The PDK used here is ASAP7 with modified .lib files: the timing, capacitance and power values were changed, while the .lef, .gds and wire RC files are unchanged. All results below are for the modified .lib, and differ from what the original PDK gives.

$ cat src/rtl/sdram_port_arbiter.sv
`default_nettype none
// ============================================================================
//  Module      : sdram_port_arbiter
//  Description : Four-client round-robin arbiter in front of an SDRAM
//                controller. One burst is in flight at a time; the request
//                stage gives up after TIMEOUT cycles without an acknowledge.
//  Revision    : 1.0 - initial release
// ============================================================================
module sdram_port_arbiter #(
    parameter int DATA_W  = 16,
    parameter int TIMEOUT = 1024
) (
    input  logic                clk,
    input  logic                rst_n,
    input  logic                init_done,
    input  logic [3:0]          cli_req,
    input  logic [3:0]          cli_we,
    input  logic [95:0]         cli_addr,
    input  logic [39:0]         cli_len,
    input  logic [4*DATA_W-1:0] cli_din,
    output logic [3:0]          cli_ack,
    output logic [DATA_W-1:0]   cli_dout,
    output logic [3:0]          cli_err,
    output logic                sdram_wr_req,
    output logic                sdram_rd_req,
    input  logic                sdram_wr_ack,
    input  logic                sdram_rd_ack,
    output logic [23:0]         sdram_wr_addr,
    output logic [23:0]         sdram_rd_addr,
    output logic [9:0]          sdram_wr_burst,
    output logic [9:0]          sdram_rd_burst,
    output logic [DATA_W-1:0]   sdram_din,
    input  logic [DATA_W-1:0]   sdram_dout,
    output logic [1:0]          gnt_id,
    output logic                busy
);

    typedef enum logic [1:0] {
        S_IDLE = 2'd0,
        S_REQ  = 2'd1,
        S_XFER = 2'd2,
        S_DONE = 2'd3
    } state_t;

    // Timer value on which the request stage is abandoned.
    localparam logic [15:0] C_TIMER_LAST = 16'(TIMEOUT - 1);

    state_t      state_q, state_d;
    logic [1:0]  id_q, id_d;
    logic [1:0]  last_gnt_q, last_gnt_d;
    logic        we_q, we_d;
    logic [23:0] addr_q, addr_d;
    logic [9:0]  len_q, len_d;
    logic [15:0] timer_q, timer_d;
    logic [3:0]  err_q, err_d;

    logic        w_win_valid;
    logic [1:0]  w_win_id;
    logic        w_match_ack;

    // The acknowledge that belongs to the latched direction; the other one is ignored.
    assign w_match_ack = we_q ? sdram_wr_ack : sdram_rd_ack;

    // Round-robin winner: first requester after last_gnt, wrapping modulo 4.
    always_comb begin
        w_win_valid = 1'b0;
        w_win_id    = 2'd0;
        // Scan farthest-first so the nearest requester after last_gnt is kept.
        for (int k = 4; k >= 1; k--) begin
            if (cli_req[last_gnt_q + 2'(k)]) begin
                w_win_valid = 1'b1;
                w_win_id    = last_gnt_q + 2'(k);
            end
        end
    end

    // Next-state logic: grant latch, request timer, completion bookkeeping.
    always_comb begin
        state_d    = state_q;
        id_d       = id_q;
        last_gnt_d = last_gnt_q;
        we_d       = we_q;
        addr_d     = addr_q;
        len_d      = len_q;
        timer_d    = timer_q;
        err_d      = 4'd0;
        case (state_q)
            S_IDLE: begin
                timer_d = 16'd0;
                if (init_done && w_win_valid) begin
                    id_d    = w_win_id;
                    we_d    = cli_we[w_win_id];
                    addr_d  = cli_addr[int'(w_win_id)*24 +: 24];
                    len_d   = cli_len[int'(w_win_id)*10 +: 10];
                    state_d = S_REQ;
                end
            end
            S_REQ: begin
                if (w_match_ack) begin
                    state_d = S_XFER;
                end else if (timer_q == C_TIMER_LAST) begin
                    err_d[id_q] = 1'b1;
                    state_d     = S_DONE;
                end else begin
                    timer_d = timer_q + 16'd1;
                end
            end
            S_XFER: begin
                if (!w_match_ack) begin
                    state_d = S_DONE;
                end
            end
            S_DONE: begin
                last_gnt_d = id_q;
                state_d    = S_IDLE;
            end
            default: state_d = S_IDLE;
        endcase
    end

    // State register; reset leaves port 0 as the first round-robin winner.
    always_ff @(posedge clk) begin
        if (!rst_n) begin
            state_q    <= S_IDLE;
            id_q       <= 2'd0;
            last_gnt_q <= 2'd3;
            we_q       <= 1'b0;
            addr_q     <= 24'd0;
            len_q      <= 10'd0;
            timer_q    <= 16'd0;
            err_q      <= 4'd0;
        end else begin
            state_q    <= state_d;
            id_q       <= id_d;
            last_gnt_q <= last_gnt_d;
            we_q       <= we_d;
            addr_q     <= addr_d;
            len_q      <= len_d;
            timer_q    <= timer_d;
            err_q      <= err_d;
        end
    end

    // Output decode from the current state and latched grant.
    always_comb begin
        sdram_wr_req   = 1'b0;
        sdram_rd_req   = 1'b0;
        sdram_wr_addr  = 24'd0;
        sdram_rd_addr  = 24'd0;
        sdram_wr_burst = 10'd0;
        sdram_rd_burst = 10'd0;
        sdram_din      = '0;
        cli_ack        = 4'd0;
        if (state_q == S_REQ) begin
            if (we_q) begin
                sdram_wr_req   = 1'b1;
                sdram_wr_addr  = addr_q;
                sdram_wr_burst = len_q;
            end else begin
                sdram_rd_req   = 1'b1;
                sdram_rd_addr  = addr_q;
                sdram_rd_burst = len_q;
            end
        end
        if (state_q == S_XFER) begin
            cli_ack[id_q] = w_match_ack;
            sdram_din     = cli_din[int'(id_q)*DATA_W +: DATA_W];
        end
    end

    assign cli_dout = sdram_dout;
    assign cli_err  = err_q;
    assign gnt_id   = id_q;
    assign busy     = (state_q != S_IDLE);

endmodule
`default_nettype wire

$ cat config.mk
export PLATFORM = asap7
export DESIGN_NAME = sdram_port_arbiter
export DESIGN_NICKNAME = d
export VERILOG_FILES = /design/src/rtl/sdram_port_arbiter.sv
export SDC_FILE = /design/constraint.sdc
export NUM_CORES = 1
export LEC_CHECK = 0
export ABC_CLOCK_PERIOD_IN_PS = 450
export BC_NLDM_LIB_FILES = /design/modified/asap7sc7p5t_AO_RVT_FF_nldm_211120.lib /design/modified/asap7sc7p5t_INVBUF_RVT_FF_nldm_220122.lib /design/modified/asap7sc7p5t_OA_RVT_FF_nldm_211120.lib /design/modified/asap7sc7p5t_SIMPLE_RVT_FF_nldm_211120.lib /design/modified/asap7sc7p5t_SEQ_RVT_FF_nldm_220123.lib
export BUFFER_PORTS_ARGS = -buffer_cell BUFx2_ASAP7_75t_R
export CAP_MARGIN = 20
export CORE_MARGIN = 1
export CORE_UTILIZATION = 50
export CORNER = BC
export DETAILED_ROUTE_END_ITERATION = 8
export GPL_ROUTABILITY_DRIVEN = 0
export PLACE_DENSITY = 0.88
export REMOVE_ABC_BUFFERS = 1
export SYNTH_ARGS = -nofsm -noshare
export SYNTH_HDL_FRONTEND = slang
export SYNTH_SLANG_ARGS = --single-unit
$ cat constraint.sdc
# times in ps, capacitances in fF
create_clock -name clk -period 450 [get_ports clk]
set_input_delay 22.5 -clock clk [delete_from_list [all_inputs] [get_ports clk]]
set_output_delay 22.5 -clock clk [all_outputs]
set_load 0.5 [all_outputs]
$ cat asap7_excerpts/config.mk
# From asap7/config.mk (excerpt)
# A value set with ?= is a default, which the design's own settings replace.
export DONT_USE_CELLS          = *x1p*_ASAP7* *xp*_ASAP7*
export DONT_USE_CELLS          += SDF* ICG*
export IO_PLACER_H             ?= M4
export IO_PLACER_V             ?= M5
export MIN_ROUTING_LAYER       ?= M2
export MIN_CLK_ROUTING_LAYER   ?= M4
export MAX_ROUTING_LAYER       ?= M7
$ cat asap7_excerpts/tech.lef
# From asap7/lef/asap7_tech_1x_201209.lef (excerpt)
LAYER M2
  TYPE ROUTING ;
  DIRECTION HORIZONTAL ;
  WIDTH 0.018 ;
  PITCH 0.045 0.036 ;
END M2
LAYER M3
  TYPE ROUTING ;
  DIRECTION VERTICAL ;
  PITCH 0.036 ;
  WIDTH 0.018 ;
END M3
LAYER M4
  TYPE ROUTING ;
  DIRECTION HORIZONTAL ;
  PITCH 0.048 ;
  WIDTH 0.024 ;
END M4
LAYER M5
  TYPE ROUTING ;
  DIRECTION VERTICAL ;
  PITCH 0.048 ;
  WIDTH 0.024 ;
END M5
LAYER M6
  TYPE ROUTING ;
  DIRECTION HORIZONTAL ;
  PITCH 0.064 ;
  WIDTH 0.032 ;
END M6
LAYER M7
  TYPE ROUTING ;
  DIRECTION VERTICAL ;
  PITCH 0.064 ;
  WIDTH 0.032 ;
  TYPE ROUTING ;
  DIRECTION VERTICAL ;
END M7
# From asap7/lef/asap7sc7p5t_28_R_1x_220121a.lef (excerpt)
SITE asap7sc7p5t
  CLASS CORE ;
  SIZE 0.054 BY 0.270 ;
END asap7sc7p5t
$ cat asap7_excerpts/setRC.tcl
# From asap7/setRC.tcl (excerpt)
# Resistance in kohm and capacitance in fF, per um of wire. Final timing uses extracted values instead.
set_layer_rc -layer M2 -resistance 4.62311E-02 -capacitance 1.84542E-01
set_layer_rc -layer M3 -resistance 3.63251E-02 -capacitance 1.53955E-01
set_layer_rc -layer M4 -resistance 2.03083E-02 -capacitance 1.89434E-01
set_layer_rc -layer M5 -resistance 1.93005E-02 -capacitance 1.71593E-01
set_layer_rc -layer M6 -resistance 1.18619E-02 -capacitance 1.76146E-01
set_layer_rc -layer M7 -resistance 1.25311E-02 -capacitance 1.47030E-01
set_wire_rc -signal -resistance 3.23151E-02 -capacitance 1.73323E-01
set_wire_rc -clock -resistance 5.13971E-02 -capacitance 1.44549E-01
$ cat asap7_excerpts/modified/cells.lib
/* Modified .lib (not the original ASAP7 values) */
/* Excerpt of the modified library that the flow read. Cells: for some kinds of gate, the type with
   the most instances after synthesis (run 1). Some cells of the worst setup path after layout (run
   1) are included. Some of that path's arcs have their delay table, with only the index points near
   the path's slews and loads. Further tables are examples, with their first few index points only.
   Units and nominal conditions, the same in each file, are given once. Other cells, attributes and
   tables are omitted. */
/* /design/modified/asap7sc7p5t_AO_RVT_FF_nldm_211120.lib (modified) */
library (asap7sc7p5t_AO_RVT_FF_nldm_211120) {
  delay_model : table_lookup;
  capacitive_load_unit (1,ff);
  leakage_power_unit : "1pW";
  time_unit : "1ps";
  voltage_unit : "1V";
  nom_voltage : 0.77;
  lu_table_template (delay_template_7x7_x1) {
    variable_1 : input_net_transition;
    variable_2 : total_output_net_capacitance;
  }
  power_lut_template (power_template_7x7_x1) {
    variable_1 : input_transition_time;
    variable_2 : total_output_net_capacitance;
  }
  cell (AO21x1_ASAP7_75t_R) {
    area : 0.08748;
    leakage_power () {
      value : 43.468;
    }
    pin (Y) {
      direction : output;
      function : "(A1 * A2) + (B)";
      timing () {
        related_pin : "A1";
        timing_sense : positive_unate;
        timing_type : combinational;
        cell_rise (delay_template_7x7_x1) {
          index_1 ("5, 10");
          index_2 ("0.72, 1.44, 2.88");
          values ( \
            "11.6902, 13.8468, 17.7096", \
            "12.5226, 14.6827, 18.5404" \
          );
        }
      }
      internal_power () {
        related_pin : "B";
        when : "(!A1 * !A2)";
        rise_power (power_template_7x7_x1) {
          index_1 ("5, 10, 20");
          index_2 ("0.72, 1.44");
          values ( \
            "0.117089, 0.122598", \
            "0.111467, 0.116", \
            "0.108175, 0.112284" \
          );
        }
      }
    }
    pin (A1) {
      direction : input;
      capacitance : 0.564207;
      rise_capacitance : 0.564207;
      fall_capacitance : 0.556553;
    }
    pin (A2) {
      direction : input;
      capacitance : 0.577097;
      rise_capacitance : 0.577097;
      fall_capacitance : 0.576941;
    }
    pin (B) {
      direction : input;
      capacitance : 0.577361;
      rise_capacitance : 0.570404;
      fall_capacitance : 0.577361;
    }
  }
}
/* /design/modified/asap7sc7p5t_INVBUF_RVT_FF_nldm_220122.lib (modified) */
library (asap7sc7p5t_INVBUF_RVT_FF_nldm_211120) {
  lu_table_template (delay_template_7x7_x1) {
    variable_1 : input_net_transition;
    variable_2 : total_output_net_capacitance;
  }
  cell (BUFx2_ASAP7_75t_R) {
    area : 0.0729;
    leakage_power () {
      value : 89.588;
    }
    pin (Y) {
      direction : output;
      function : "A";
    }
    pin (A) {
      direction : input;
      capacitance : 0.652057;
      rise_capacitance : 0.652057;
      fall_capacitance : 0.651678;
    }
  }
  cell (BUFx3_ASAP7_75t_R) {
    area : 0.08748;
    pin (Y) {
      direction : output;
      function : "A";
      timing () {
        related_pin : "A";
        timing_sense : positive_unate;
        timing_type : combinational;
        cell_fall (delay_template_7x7_x1) {
          index_1 ("40, 80, 160, 320");
          index_2 ("11.52, 23.04, 46.08");
          values ( \
            "23.5111, 30.4467, 44.0472", \
            "28.7411, 35.73, 49.3617", \
            "36.0579, 43.0893, 56.6273", \
            "46.6606, 53.9719, 67.5319" \
          );
        }
      }
    }
    pin (A) {
      direction : input;
      capacitance : 0.78367;
      rise_capacitance : 0.783504;
      fall_capacitance : 0.78367;
    }
  }
  cell (INVx1_ASAP7_75t_R) {
    area : 0.04374;
    leakage_power () {
      value : 25.4406;
    }
    pin (Y) {
      direction : output;
      function : "!A";
      timing () {
        related_pin : "A";
        timing_sense : negative_unate;
        timing_type : combinational;
        cell_fall (delay_template_7x7_x1) {
          index_1 ("10, 20, 40, 80");
          index_2 ("2.88, 5.76, 11.52, 23.04");
          values ( \
            "11.0286, 17.4354, 30.318, 56.0819", \
            "13.9281, 20.6117, 33.4023, 59.2047", \
            "18.1335, 26.4324, 39.6797, 65.4476", \
            "23.3004, 34.5581, 51.4439, 77.7132" \
          );
        }
      }
    }
    pin (A) {
      direction : input;
      capacitance : 0.847808;
      rise_capacitance : 0.847761;
      fall_capacitance : 0.847808;
    }
  }
}
/* /design/modified/asap7sc7p5t_OA_RVT_FF_nldm_211120.lib (modified) */
library (asap7sc7p5t_OA_RVT_FF_nldm_211120) {
  lu_table_template (delay_template_7x7_x1) {
    variable_1 : input_net_transition;
    variable_2 : total_output_net_capacitance;
  }
  cell (OA211x2_ASAP7_75t_R) {
    area : 0.11664;
    leakage_power () {
      value : 99.9817;
    }
    pin (Y) {
      direction : output;
      function : "(A1 * B * C) + (A2 * B * C)";
      timing () {
        related_pin : "A1";
        timing_sense : positive_unate;
        timing_type : combinational;
        cell_rise (delay_template_7x7_x1) {
          index_1 ("5, 10");
          index_2 ("1.44, 2.88");
          values ( \
            "27.877, 32.0306", \
            "29.9213, 33.9372" \
          );
        }
      }
    }
    pin (A1) {
      direction : input;
      capacitance : 0.622341;
      rise_capacitance : 0.617135;
      fall_capacitance : 0.622341;
    }
    pin (A2) {
      direction : input;
      capacitance : 0.655982;
      rise_capacitance : 0.655577;
      fall_capacitance : 0.655982;
    }
    pin (B) {
      direction : input;
      capacitance : 0.50257;
      rise_capacitance : 0.50257;
      fall_capacitance : 0.494835;
    }
    pin (C) {
      direction : input;
      capacitance : 0.51435;
      rise_capacitance : 0.51435;
      fall_capacitance : 0.505013;
    }
  }
}
/* /design/modified/asap7sc7p5t_SIMPLE_RVT_FF_nldm_211120.lib (modified) */
library (asap7sc7p5t_SIMPLE_RVT_FF_nldm_250407) {
  lu_table_template (delay_template_7x7) {
    variable_1 : input_net_transition;
    variable_2 : total_output_net_capacitance;
  }
  power_lut_template (power_template_7x7) {
    variable_1 : input_transition_time;
    variable_2 : total_output_net_capacitance;
  }
  cell (AND2x2_ASAP7_75t_R) {
    area : 0.08748;
    cell_leakage_power : 73.1116;
    leakage_power () {
      value : 73.1116;
    }
    pin (Y) {
      direction : output;
      function : "(A * B)";
      timing () {
        related_pin : "A";
        timing_sense : positive_unate;
        timing_type : combinational;
        cell_rise (delay_template_7x7) {
          index_1 ("5, 10");
          index_2 ("1.44, 2.88");
          values ( \
            "15.686, 18.3719", \
            "16.733, 19.4163" \
          );
        }
      }
      internal_power () {
        related_pin : "B";
        rise_power (power_template_7x7) {
          index_1 ("5, 10, 20");
          index_2 ("1.44, 2.88, 5.76");
          values ( \
            "0.381133, 0.39386, 0.406111", \
            "0.37537, 0.386495, 0.399984", \
            "0.368117, 0.374998, 0.389448" \
          );
        }
      }
    }
    pin (A) {
      direction : input;
      capacitance : 0.469387;
      rise_capacitance : 0.469387;
      fall_capacitance : 0.460016;
    }
    pin (B) {
      direction : input;
      capacitance : 0.478919;
      rise_capacitance : 0.478195;
      fall_capacitance : 0.478919;
    }
  }
  cell (NAND2x1_ASAP7_75t_R) {
    area : 0.08748;
    cell_leakage_power : 67.9112;
    leakage_power () {
      value : 67.9112;
    }
    pin (Y) {
      direction : output;
      function : "(!A) + (!B)";
      timing () {
        related_pin : "A";
        timing_sense : negative_unate;
        timing_type : combinational;
        cell_rise (delay_template_7x7) {
          index_1 ("5, 10, 20");
          index_2 ("0.72, 1.44, 2.88");
          values ( \
            "6.82435, 8.58634, 12.0114", \
            "8.2667, 10.0392, 13.4876", \
            "10.819, 12.928, 16.5123" \
          );
        }
      }
    }
    pin (A) {
      direction : input;
      capacitance : 1.21925;
      rise_capacitance : 1.21925;
      fall_capacitance : 1.1812;
    }
    pin (B) {
      direction : input;
      capacitance : 1.22102;
      rise_capacitance : 1.2192;
      fall_capacitance : 1.22102;
    }
  }
  cell (NOR2x1_ASAP7_75t_R) {
    area : 0.08748;
    cell_leakage_power : 26.6063;
    leakage_power () {
      value : 26.6063;
    }
    pin (Y) {
      direction : output;
      function : "(!A * !B)";
      timing () {
        related_pin : "B";
        timing_sense : negative_unate;
        timing_type : combinational;
        cell_rise (delay_template_7x7) {
          index_1 ("20, 40, 80");
          index_2 ("0.72, 1.44");
          values ( \
            "7.84213, 10.2362", \
            "9.87916, 12.991", \
            "12.549, 16.6232" \
          );
        }
      }
    }
    pin (A) {
      direction : input;
      capacitance : 1.06765;
      rise_capacitance : 1.0317;
      fall_capacitance : 1.06765;
    }
    pin (B) {
      direction : input;
      capacitance : 1.08211;
      rise_capacitance : 1.08211;
      fall_capacitance : 1.08019;
    }
  }
  cell (OR3x1_ASAP7_75t_R) {
    area : 0.08748;
    cell_leakage_power : 39.3156;
    leakage_power () {
      value : 39.3156;
    }
    pin (Y) {
      direction : output;
      function : "(A) + (B) + (C)";
      timing () {
        related_pin : "C";
        timing_sense : positive_unate;
        timing_type : combinational;
        cell_fall (delay_template_7x7) {
          index_1 ("10, 20, 40");
          index_2 ("11.52, 23.04");
          values ( \
            "50.4593, 78.2546", \
            "52.2402, 80.0138", \
            "55.2719, 83.0668" \
          );
        }
      }
    }
    pin (A) {
      direction : input;
      capacitance : 0.68638;
      rise_capacitance : 0.68638;
      fall_capacitance : 0.68509;
    }
    pin (B) {
      direction : input;
      capacitance : 0.643846;
      rise_capacitance : 0.631533;
      fall_capacitance : 0.643846;
    }
    pin (C) {
      direction : input;
      capacitance : 0.678581;
      rise_capacitance : 0.664821;
      fall_capacitance : 0.678581;
    }
  }
  cell (XNOR2x2_ASAP7_75t_R) {
    area : 0.16038;
    cell_leakage_power : 100.337;
    leakage_power () {
      value : 100.337;
    }
    pin (Y) {
      direction : output;
      function : "(A * B) + (!A * !B)";
      timing () {
        related_pin : "A";
        timing_sense : non_unate;
        timing_type : combinational;
        cell_rise (delay_template_7x7) {
          index_1 ("5, 10");
          index_2 ("1.44, 2.88, 5.76");
          values ( \
            "15.7588, 17.4821, 20.5759", \
            "16.6369, 18.3643, 21.455" \
          );
        }
      }
    }
    pin (A) {
      direction : input;
      capacitance : 1.32033;
      rise_capacitance : 1.31251;
      fall_capacitance : 1.32033;
    }
    pin (B) {
      direction : input;
      capacitance : 1.23749;
      rise_capacitance : 1.23749;
      fall_capacitance : 1.12022;
    }
  }
}
/* /design/modified/asap7sc7p5t_SEQ_RVT_FF_nldm_220123.lib (modified) */
library (asap7sc7p5t_SEQ_RVT_FF_nldm_220123) {
  lu_table_template (delay_template_7x7) {
    variable_1 : input_net_transition;
    variable_2 : total_output_net_capacitance;
  }
  power_lut_template (passive_power_template_7x1) {
    variable_1 : input_transition_time;
  }
  cell (DFFHQNx1_ASAP7_75t_R) {
    area : 0.2916;
    leakage_power () {
      value : 88.9118;
    }
    pin (QN) {
      direction : output;
      function : "IQN";
      timing () {
        related_pin : "CLK";
        timing_sense : non_unate;
        timing_type : rising_edge;
        cell_rise (delay_template_7x7) {
          index_1 ("10, 20");
          index_2 ("2.88, 5.76");
          values ( \
            "46.7165, 56.4019", \
            "49.4709, 59.1361" \
          );
        }
      }
    }
    pin (CLK) {
      direction : input;
      capacitance : 0.589871;
      rise_capacitance : 0.584717;
      fall_capacitance : 0.589871;
      internal_power () {
        when : "(!D * !QN)";
        fall_power (passive_power_template_7x1) {
          index_1 ("5, 10");
          values ( \
            "0.58395, 0.579237" \
          );
        }
      }
    }
    pin (D) {
      direction : input;
      capacitance : 0.702125;
      rise_capacitance : 0.702125;
      fall_capacitance : 0.699759;
    }
    ff (IQN,IQNN) {
      clocked_on : "CLK";
      next_state : "!D";
    }
  }
}
# results with the modified .lib
Cells and area after synthesis (run 1), for the excerpt's cell types.
Cells by type: AND2x2 (count 146, total area 12.772 µm²); AO21x1 (count 88, total area 7.698 µm²); NOR2x1 (count 74, total area 6.474 µm²); BUFx2 (count 66, total area 4.811 µm²); DFFHQNx1 (count 61, total area 17.788 µm²); INVx1 (count 55, total area 2.406 µm²); OA211x2 (count 29, total area 3.383 µm²); OR3x1 (count 19, total area 1.662 µm²); NAND2x1 (count 10, total area 0.875 µm²); XNOR2x2 (count 5, total area 0.802 µm²); BUFx3 (count 1, total area 0.087 µm²); types not in the excerpt (23) (count 146, total area 15.994 µm²); all cells (count 700, total area 74.752 µm²).

Cell delays on the worst setup path of the routed design (run 1). Loads are pin plus wire capacitance. Wire resistance can move a delay away from a plain table lookup.

Path type: reg-to-output. Launch clock arrival: 34.7 ps.

Arc by arc: DFFHQNx1 (timing arc CLK->QN, edge in and out rise->rise, input wire delay 0.0 ps, input transition 13.0 ps, output load 3.12 fF, arc delay 48.3 ps, arrival at the output 83.0 ps); INVx1 (timing arc A->Y, edge in and out rise->fall, input wire delay 0.2 ps, input transition 29.3 ps, output load 5.87 fF, arc delay 23.4 ps, arrival at the output 106.6 ps); OR3x1 (timing arc C->Y, edge in and out fall->fall, input wire delay 0.3 ps, input transition 33.8 ps, output load 22.82 fF, arc delay 74.9 ps, arrival at the output 181.8 ps); BUFx3 (timing arc A->Y, edge in and out fall->fall, input wire delay 12.2 ps, input transition 137.2 ps, output load 22.22 fF, arc delay 36.5 ps, arrival at the output 230.5 ps); NOR2x1 (timing arc B->Y, edge in and out fall->rise, input wire delay 7.7 ps, input transition 42.7 ps, output load 0.86 fF, arc delay 10.6 ps, arrival at the output 248.8 ps); BUFx2 (timing arc A->Y, edge in and out rise->rise, input wire delay 0.1 ps, input transition 13.6 ps, output load 0.84 fF, arc delay 10.9 ps, arrival at the output 259.8 ps).

Arrival time: 259.9 ps. Required time: 427.5 ps. Setup slack: 167.6 ps.

# results with the modified .lib
==> flow_summary_export.csv, run 1 <==
group,metric,value,unit
cts,clk_latency,35,ps
drt,drtIter0Drc,248,
drt,dr.pass1.iters,5,
floorplan,fp.dieW,14.2,µm
floorplan,ios,342,
critical_path,cp-startpoint,"state_q[1]",
sta,hold_violations,0,
grt,grt_pass1_vias,6705,
drt,m4WireLength,409,µm
floorplan,design.die.area,202,µm²
drt,avgViaCountPerCell,6.79,
critical_path,path_cells,"INVx1 > OR3x1 > BUFx3 > NOR2x1 > BUFx2",
layout,drive_gt1_share,58.8,%
logic_synthesis,synth-async-reset-ratio,0,%
sta,finalSetupViolations,0,
drt,wl_per_cell,2.01,µm
logic_synthesis,ys.flop_type,"DFFHQNx1",
critical_path,endpoint_kind,"primary output",
cts,root_buffer,"BUFx4",
drt,wl,2.11,mm
hold_path,worstHoldStart,"cli_addr[43]",
floorplan,core_area,144,µm²
sta,fmax,3540,MHz
cts,cts_resized,0,
pwr,total_leakage_power,0.0504,µW
placement,placed_cell_area,95.5,µm²
cts,cts_buffers,9,
critical_path,cp_data_required_time,428,ps
sta,finalCriticalPeriod,282,ps
floorplan,fp.dieH,14.2,µm
job,cap_viol_max_count,0,
drt,m2_length,681,µm
logic_synthesis,synth_top_cell_by_area,"DFFHQNx1",
logic_synthesis,yosysUniqueCellTypes,34,
drt,drc_errors,0,
logic_synthesis,synthTopCellsByCount,"AND2x2 (146), AO21x1 (88), NOR2x1 (74)",
hold_path,hold_path.class,"in2reg",
pwr,p_per_area,5410,mW/mm²
cts,clock_path_buffers,2,
layout,n_antenna_cell,0,
status,status,"finished clean",
layout,nets,1188,
sta,rsz0062_at_grt,"false",
sta,finalCritPeriodShare,62.8,%
critical_path,worstSetupPathType,"reg2out",
critical_path,cp_max_fo,18,
logic_synthesis,yosys-top-cells-area,"DFFHQNx1 (24%), AND2x2 (17%), AO21x1 (10%)",
cts,cts.sinks,61,
cts,cts_tree,"done",
critical_path,crit_slowest_cell,"OR3x1",
logic_synthesis,ys_seq_elements,61,
pwr,max-vdd-ir-drop,1680,µV
critical_path,slowest_delay,75,ps
cts,ctsHoldBuffers,0,
sta,fin_skew,1.91,ps
floorplan,num_rows,44,
critical_path,worstPathArrival,260,ps
cts,clk_pin_slew,13,ps
sta,setup_ws,168,ps
layout,fin_area,96.8,µm²
layout,fin_util,67.1,%
layout,syn_to_final_growth,29.5,%
drt,postRouteAntennaNets,0,
logic_synthesis,syn_area_per_cell,0.107,µm²
cts,cts_setup_buffers,0,
critical_path,worstSetupStartpointType,"register",
drt,wl_m3,851,µm
drt,vias,7139,
logic_synthesis,syn_area,74.8,µm²
sta,slew_headroom,50.4,%
sta,final.setup.tns,0,ps
grt,grt_pass1_wl,3.15,mm
placement,pre_cts_slack,173,ps
logic_synthesis,ys.warnings.count,1,
grt,overflow,0,
grt,grt_use_total,12.3,%
logic_synthesis,synth.top_cell.area_share,23.8,%
logic_synthesis,netlist_instances,700,
cts,h-tree-depth,3,
logic_synthesis,yosysMostFrequentCell,"AND2x2",
grt,grt_max_degree,61,
placement,port_buffers,309,
floorplan,start_util,51.8,%
placement,hpwl,1.71,mm
logic_synthesis,ys_seq_area_share,23.8,%
sta,worst_pin_slew,159,ps
critical_path,regToRegStartpoint,"last_gnt_q[1]",
sta,final_max_slew_viol_count,0,
==> state kept, by name (all words and copies together) (netlist names) <==
name	flops
timer_q	16
cli_err	4
len_q	10
we_q	1
last_gnt_q	2
addr_q	24
gnt_id	2
state_q	2
==> layout make-up <==
cell class	instances	area [µm²]
fillers	801	47.5
well taps	88	2.57
inverters	56	2.46
repair buffers	315	23.1
clock inverters	5	0.335
flip-flops and latches	61	17.8
multi-input cells	516	49.6
clock buffers	10	0.991
==> layout by cell type, fill, tap and decap left out, drive strengths merged <==
cell and count:
AND5 1, OR5 3, XNOR2 5, OR3 19, OA21 28, AO22 1, NAND2 11, OR4 5
AO32 1, NAND3 1, AOI21 2, AO21 88, NOR3 1, INV 61, AOI211 1, DFFHQN 61
AND2 147, OA211 29, AOI221 1, OA31 1, BUF 325, NOR2 74, OAI21 3, AND4 3
AO221 25, AND3 45, XOR2 4, OR2 17
==> kinds of logic (layout without fill, tap and decap cells) <==
logic type | after synthesis | count (layout) | synth area share (%)
flops | 61 | 61 | 23.8
xor+xnor | 9 | 9 | 1.93
buf+inv | 123 | 386 | 9.85
simple gates | 327 | 327 | 39.0
compound gates | 180 | 180 | 25.4
==> metal layers <==
metal / global-route usage [%] / share of wire (%)
M7: 0 / 0
M6: 0.557 / 0.47
M5: 5.29 / 7.3
M4: 8.50 / 19
M3: 21.7 / 40
M2: 24.8 / 32
==> metrics by stage <==
step	instances	total power, µW	hold WS [ps]
2_1_floorplan	633	332	17.2
3_3_place_gp	1036	395	45.0
3_5_place_dp	1036	396	45.0
4_1_cts	1051	525	9.14
5_1_grt	1051	542	8.18
6_report	1051	523	9.85
==> where the power goes <==
part	leakage (µW)	switching, µW	internal [µW]
Combinational	0.0436	93.0	98.8
Clock	0.000916	84.9	46.3
Sequential	0.00583	18.2	182
==> final timing paths <==
kind / cells after the start / slack (ps) / end
max: 5 / 168 / sdram_wr_burst[5]
min: 3 / 10 / addr_q[19]
min reg2reg: 2 / 52 / timer_q[13]
max reg2reg: 6 / 179 / len_q[1]
==> worst max-delay path: cells and delay by family (launching register included) <==
family | cells | cell delay [ps]
AND/OR/NAND/NOR | 2 | 86
buffers and inverters | 3 | 71
flip-flops | 1 | 48
(Power assumes the default switching activity.)
==> run 2, diff against run 1 <==
ABC_AREA = 1   (was default)
ABC_CLOCK_PERIOD_IN_PS = 270   (was 450)
CORE_UTILIZATION = 49   (was 50)
PLACE_DENSITY = 0.84   (was 0.88)
clock period = 270 ps   (was 450 ps; I/O delays follow)
# results with the modified .lib
==> run 2 against run 1 <==
Against the previous run: wire length up 23%; count of clock-buffer cells in the layout grew 5; sequential share of layout area is 3.3 points lower; synthesized cell count rose by 16%; utilization rose by 1.6 points; first-iteration DRC count shrank 64%; total power grew 140%; critical endpoint is now addr_q[21]; largest cell class unchanged.
==> flow_summary_export.csv, run 2 <==
group,metric,value,unit
floorplan,design.die.area,233,µm²
critical_path,worstSetupStartpointType,"register",
sta,setup_ws,5.61,ps
critical_path,path_depth,14,
logic_synthesis,yosysUniqueCellTypes,32,
pwr,total_leakage_power,0.0567,µW
layout,nets,1421,
placement,hpwl,1.93,mm
hold_path,min_path_cells,5,
logic_synthesis,synth-async-reset-ratio,0,%
floorplan,core_area,171,µm²
hold_path,worstHoldStart,"cli_addr[92]",
drt,dr.pass1.iters,3,
critical_path,path_cells,"BUFx4f > INVx8 > NOR2x2 > NOR2x1 > NAND2x1 > NAND2x1 > INVx1 > AOI21x1 > NOR2x2 > BUFx6f > OR2x2 > AOI21x1 > AOI21x1 > BUFx2",
layout,largest_reg_flops,24,
cts,cts_tree,"done",
critical_path,critPathBufInv,5,
layout,syn_to_final_growth,36.5,%
drt,vias,8299,
logic_synthesis,syn_area,86.2,µm²
critical_path,cp_data_required_time,298,ps
placement,port_buffers,309,
grt,grt_use_total,13.5,%
cts,cts_buffers,9,
cts,clock_path_buffers,2,
grt,grt_pass1_wl,3.99,mm
logic_synthesis,ys.warnings.count,1,
job,cap_viol_max_count,0,
logic_synthesis,yosys-top-cells-area,"DFFHQNx1 (21%), AOI21x1 (19%), NOR2x1 (13%)",
critical_path,reg2reg_slack,6,ps
layout,fillerInstances,840,
logic_synthesis,netlist_instances,814,
layout,fin_util,68.6,%
layout,n_antenna_cell,0,
critical_path,ff2ff_path_depth,14,
cts,root_buffer,"BUFx4",
logic_synthesis,synthTopCellsByCount,"AOI21x1 (143), INVx1 (133), NOR2x1 (127)",
cts,cts.sinks,61,
pwr,power,1270,µW
critical_path,path_delay_family,"simple AND/OR/NAND/NOR gates",
logic_synthesis,yosysMostFrequentCell,"AOI21x1",
hold_path,hold_end,"addr_q[20]",
floorplan,start_util,50.3,%
floorplan,fp.dieH,15.3,µm
logic_synthesis,ys_seq_area_share,20.6,%
layout,fin_area,118,µm²
layout,final_cell_mix,"BUFx2 (412), AOI21x1 (143), INVx1 (133)",
critical_path,worstPathArrival,293,ps
drt,drtIter0Drc,90,
critical_path,worstSetupPathType,"reg2reg",
sta,final.setup.tns,0,ps
layout,final_common_cell,"BUFx2",
sta,fin_skew,1.89,ps
sta,finalCritPeriodShare,97.9,%
sta,hold_violations,0,
status,status,"finished clean",
floorplan,fp.dieW,15.3,µm
hold_path,hold_path.class,"in2reg",
layout,drive_gt1_share,44.7,%
sta,final_max_slew_viol_count,0,
pwr,p_per_area,10800,mW/mm²
sta,worst_pin_slew,100,ps
sta,finalSetupViolations,0,
logic_synthesis,ys.flop_type,"DFFHQNx1",
critical_path,crit_slowest_cell,"DFFHQNx1",
logic_synthesis,syn_area_per_cell,0.106,µm²
floorplan,num_rows,48,
drt,postRouteAntennaNets,0,
critical_path,slowest_delay,41,ps
drt,avgViaCountPerCell,6.42,
grt,grt_pass1_vias,8209,
logic_synthesis,ys_seq_elements,61,
drt,wl,2.60,mm
grt,overflow,0,
layout,top_regs,"addr_q: 24 flops, timer_q: 16 flops, len_q: 10 flops",
logic_synthesis,synth_top_cell_by_area,"DFFHQNx1",
logic_synthesis,synth.top_cell.area_share,20.6,%
critical_path,regToRegStartpoint,"last_gnt_q[0]",
sta,slew_headroom,68.7,%
critical_path,endpoint_kind,"register",
drt,wl_per_cell,2.01,µm
layout,largest-register,"addr_q",
floorplan,ios,342,
sta,rsz0062_at_grt,"false",
critical_path,cp-startpoint,"last_gnt_q[0]",
sta,finalCriticalPeriod,264,ps
critical_path,cp_max_fo,34,
cts,clk_pin_slew,12,ps
drt,drc_errors,0,
cts,h-tree-depth,3,
critical_path,r2r-end,"addr_q[21]",
cts,clk_latency,35,ps
placement,placed_cell_area,109,µm²
sta,fmax,3780,MHz
critical_path,critPathMostFrequentCell,"AOI21x1",
pwr,max-vdd-ir-drop,4110,µV
grt,grt_max_degree,35,
placement,pre_cts_slack,23.8,ps
[run 2: changes by cell type after synthesis, moves of 25 or more]
| cell | delta |
|---|---|
| AOI21x1 | +141 |
| AND2x2 | -135 |
| NAND2x1 | +90 |
| INVx1 | +78 |
| AO21x1 | -69 |
| NOR2x1 | +53 |
| OA211x2 | -28 |
| AO221x1 | -25 |
[run 2: worst max path at each step]
stage | end | slack (ps)
5_1_grt | addr_q[21] | 0.8
2_1_floorplan | gnt_id[0] | -164
6_report | addr_q[21] | 6
4_1_cts | addr_q[2] | 12
3_3_place_gp | addr_q[12] | 26
3_5_place_dp | addr_q[16] | 24
[run 2: per-layer routing]
metal | global-route usage, % | wire length [µm] | share of wire (%)
M5 | 4.47 | 143 | 5.5
M3 | 27.4 | 1200 | 46
M6 | 0.470 | 10 | 0.39
M7 | 0 | 0 | 0
M4 | 9.15 | 481 | 19
M2 | 25.0 | 759 | 29
[run 2: area by class of cell]
type	instances	area, µm²	share of cell area, %
multi-input cells	553	57.3	48.7
repair buffers	430	32.1	27.3
flip-flops and latches	61	17.8	15.1
inverters	137	6.20	5.26
well taps	96	2.80	2.38
clock buffers	15	1.40	1.19
clock inverters	1	0.0729	0.0619
[run 2: power by group]
part / switching [µW] / internal, µW / total, µW
logic: 420 / 254 / 674
clock network: 138 / 96.6 / 235
registers: 43.6 / 318 / 362
total: 602 / 669 / 1270
[run 2: kinds of logic (layout without fill, tap and decap cells)]
family                    Yosys count  count (layout)  share of synthesized area, %
and+or+nand+nor                   313             313                          33.7
xor gates and xnor gates            3               3                         0.558
DFF                                61              61                          20.6
AOI/OAI and AO/OA                 237             237                          32.2
buffers and inverters             200             583                          13.0
[run 2: timing repair]
item                                    4_1_cts  5_1_grt
endpoints found under the setup margin        0        7
setup buffers                                 0        0
hold buffers                                 95        3
endpoints found under the hold margin        32        1
gates resized for setup                       0        2
[run 2: worst register-to-register path: stages (launching register included)]
cell	delay, ps
DFFHQNx1	41
BUFx4f	19
INVx8	13
NOR2x2	7
NOR2x1	12
NAND2x1	14
NAND2x1	12
INVx1	14
AOI21x1	13
NOR2x2	19
BUFx6f	22
OR2x2	41
AOI21x1	8
AOI21x1	10
BUFx2	13
[run 2: metrics by stage]
step | cells | hold slack, ps
2_1_floorplan | 751 | 14.5
3_3_place_gp | 1179 | 23.9
3_5_place_dp | 1179 | 24.3
4_1_cts | 1290 | 0.0249
5_1_grt | 1293 | 0.237
6_report | 1293 | 0.879
==> run 3, diff against run 2 <==
ABC_CLOCK_PERIOD_IN_PS = 313   (was 270)
CORE_UTILIZATION = 52   (was 49)
PLACE_DENSITY = 0.88   (was 0.84)
clock period = 313 ps   (was 270 ps; I/O delays follow)
# results with the modified .lib
==> run 3 against run 2 <==
Against the previous run: flip-flop and latch count is the same; critical path depth down 5; register-to-register slack improved by 38 ps; global-route usage fell by 0.051 points; total power shrank 12%; worst setup slack gained 17 ps; final area shrank 3.9%; cell count down 5.4%; first-iteration DRC count grew 73%; critical path type is now reg2out; largest cell class unchanged.
==> flow_summary_export.csv, run 3 (synthesis results as in run 2) <==
group,metric,value,unit
drt,avgViaCountPerCell,6.51,
cts,clk_pin_slew,13,ps
layout,fillerInstances,818,
drt,postRouteAntennaNets,0,
drt,wl_m3,1.10,mm
critical_path,cp_data_required_time,297,ps
cts,h-tree-depth,3,
critical_path,path_cells,"INVx1 > NOR2x1 > BUFx3 > INVx1 > NOR2x1 > INVx1 > BUFx6f > NOR2x1 > BUFx2",
sta,slew_headroom,66.9,%
cts,root_buffer,"BUFx4",
layout,top_regs,"addr_q: 24 flops, timer_q: 16 flops, len_q: 10 flops",
layout,fin_util,69.7,%
critical_path,r2r-end,"addr_q[13]",
sta,final.setup.tns,0,ps
layout,drive_gt1_share,41.3,%
floorplan,design.die.area,221,µm²
sta,hold_violations,0,
sta,finalCritPeriodShare,92.7,%
sta,final_max_slew_viol_count,0,
sta,fin_hold_ws,0.521,ps
pwr,total_leakage_power,0.0532,µW
drt,wl_per_cell,2.02,µm
floorplan,fp.dieW,14.9,µm
layout,final_cell_mix,"BUFx2 (344), AOI21x1 (143), INVx1 (133)",
cts,clk_latency,35,ps
critical_path,reg2reg_slack,43,ps
sta,rsz0062_at_grt,"false",
hold_path,hold_path.class,"in2reg",
cts,clock_path_buffers,2,
critical_path,cp-startpoint,"state_q[1]",
pwr,max-vdd-ir-drop,3110,µV
grt,grt_pass1_wl,3.87,mm
critical_path,regToRegStartpoint,"last_gnt_q[0]",
drt,m2_length,783,µm
drt,drc_errors,0,
layout,multi_input_comb_area,57.3,µm²
grt,grt_use_total,13.5,%
layout,largest-register,"addr_q",
critical_path,cp_max_fo,15,
drt,dr.pass1.iters,3,
pwr,power,1120,µW
layout,syn_to_final_growth,31.2,%
drt,wl,2.47,mm
sta,finalCriticalPeriod,290,ps
critical_path,path_depth,9,
sta,worst_pin_slew,106,ps
floorplan,ios,342,
job,cap_viol_max_count,0,
sta,fin_skew,2.25,ps
critical_path,worstSetupPathType,"reg2out",
layout,largest_reg_flops,24,
drt,m4WireLength,434,µm
layout,register_area,17.8,µm²
layout,final_common_cell,"BUFx2",
critical_path,crit_slowest_cell,"DFFHQNx1",
drt,drtIter0Drc,156,
drt,vias,7958,
cts,cts.sinks,61,
critical_path,worstSetupStartpointType,"register",
critical_path,cp-endpoint,"sdram_wr_addr[11]",
grt,overflow,0,
grt,grt_pass1_vias,7762,
cts,cts_tree,"done",
critical_path,slowest_delay,57,ps
critical_path,worstPathArrival,275,ps
critical_path,ff2ff_path_depth,14,
grt,grt_max_degree,33,
critical_path,critPathBufInv,6,
sta,finalSetupViolations,0,
placement,port_buffers,309,
status,status,"finished clean",
floorplan,num_rows,47,
placement,hpwl,1.96,mm
floorplan,start_util,53.1,%
critical_path,endpoint_kind,"primary output",
floorplan,fp.dieH,14.9,µm
pwr,p_per_area,9880,mW/mm²
sta,fmax,3450,MHz
floorplan,core_area,162,µm²
layout,n_antenna_cell,0,
cts,cts_buffers,9,
layout,nets,1354,
critical_path,path_delay_family,"buffers and inverters",
## run 3: cell count changes in the layout (fill, tap and decap cells not counted)
| cell | delta |
|---|---|
| DFFHQNx2 | -1 |
| DFFHQNx1 | +1 |
| INVx3 | -1 |
| BUFx2 | -68 |
| BUFx6f | -3 |
| INVx2 | +2 |
| BUFx24 | +2 |
| BUFx4f | -1 |
| BUFx3 | +1 |
## run 3: worst min-delay path by stage
stage                 endpoint  slack [ps]         start  cells past startpoint
floorplan           addr_q[10]          17  cli_addr[34]                      2
global placement      len_q[0]          26   cli_len[10]                      3
detailed placement  addr_q[22]          27  cli_addr[46]                      3
CTS                   len_q[9]        0.08   cli_len[29]                      5
global route          len_q[9]         0.4   cli_len[29]                      5
finish                len_q[9]         0.5   cli_len[29]                      5
## run 3: worst register-to-register path: stages (launching register included)
cell and delay (ps):
DFFHQNx1 39, BUFx3 21, INVx8 13, NAND2x2 12
NAND2x2 10, NAND2x1 11, NAND2x1 13, INVx1 15
AOI21x1 13, NOR2x2 29, BUFx6f 32, NAND2x1 16
AO21x1 15, BUFx2 11, AOI21x1 7
## run 3: layer usage
metal  GRT usage (%)  part of all wire [%]
M2              26.8                    32
M3              25.8                    45
M4              8.43                    18
M5              4.77                   5.5
M6             0.488                  0.41
M7                 0                     0
## run 3: where the power goes
| part | internal, µW | total [µW] | leakage [µW] | switching [µW] |
|---|---|---|---|---|
| Sequential | 274 | 312 | 0.00582 | 37.7 |
| Combinational | 193 | 538 | 0.0455 | 346 |
| Clock | 142 | 268 | 0.00183 | 125 |
## run 3: what timing repair did
item | CTS | global route
hold buffers | 31 | 3
endpoints found under the hold margin | 11 | 2
endpoints found under the setup margin | 0 | 0
setup buffers | 0 | 0
gates resized for setup | 0 | 0
## run 3: per-stage QoR
| step | instances | setup slack (ps) | area [µm²] |
|---|---|---|---|
| after CTS | 1220 | 26.9 | 113 |
| after global placement | 1174 | 53.7 | 109 |
| after detailed placement | 1174 | 51.6 | 109 |
| after global routing | 1223 | 14.3 | 113 |
| final | 1223 | 22.8 | 113 |
| after floorplan | 751 | -121 | 81.2 |
## run 3: final cells by class
class	count	share of cell area [%]
clock buffers	13	1.75
clock inverters	2	0.103
repair buffers	363	23.9
multi-input cells	553	50.7
flip-flops and latches	61	15.7
well taps	94	2.42
inverters	137	5.48
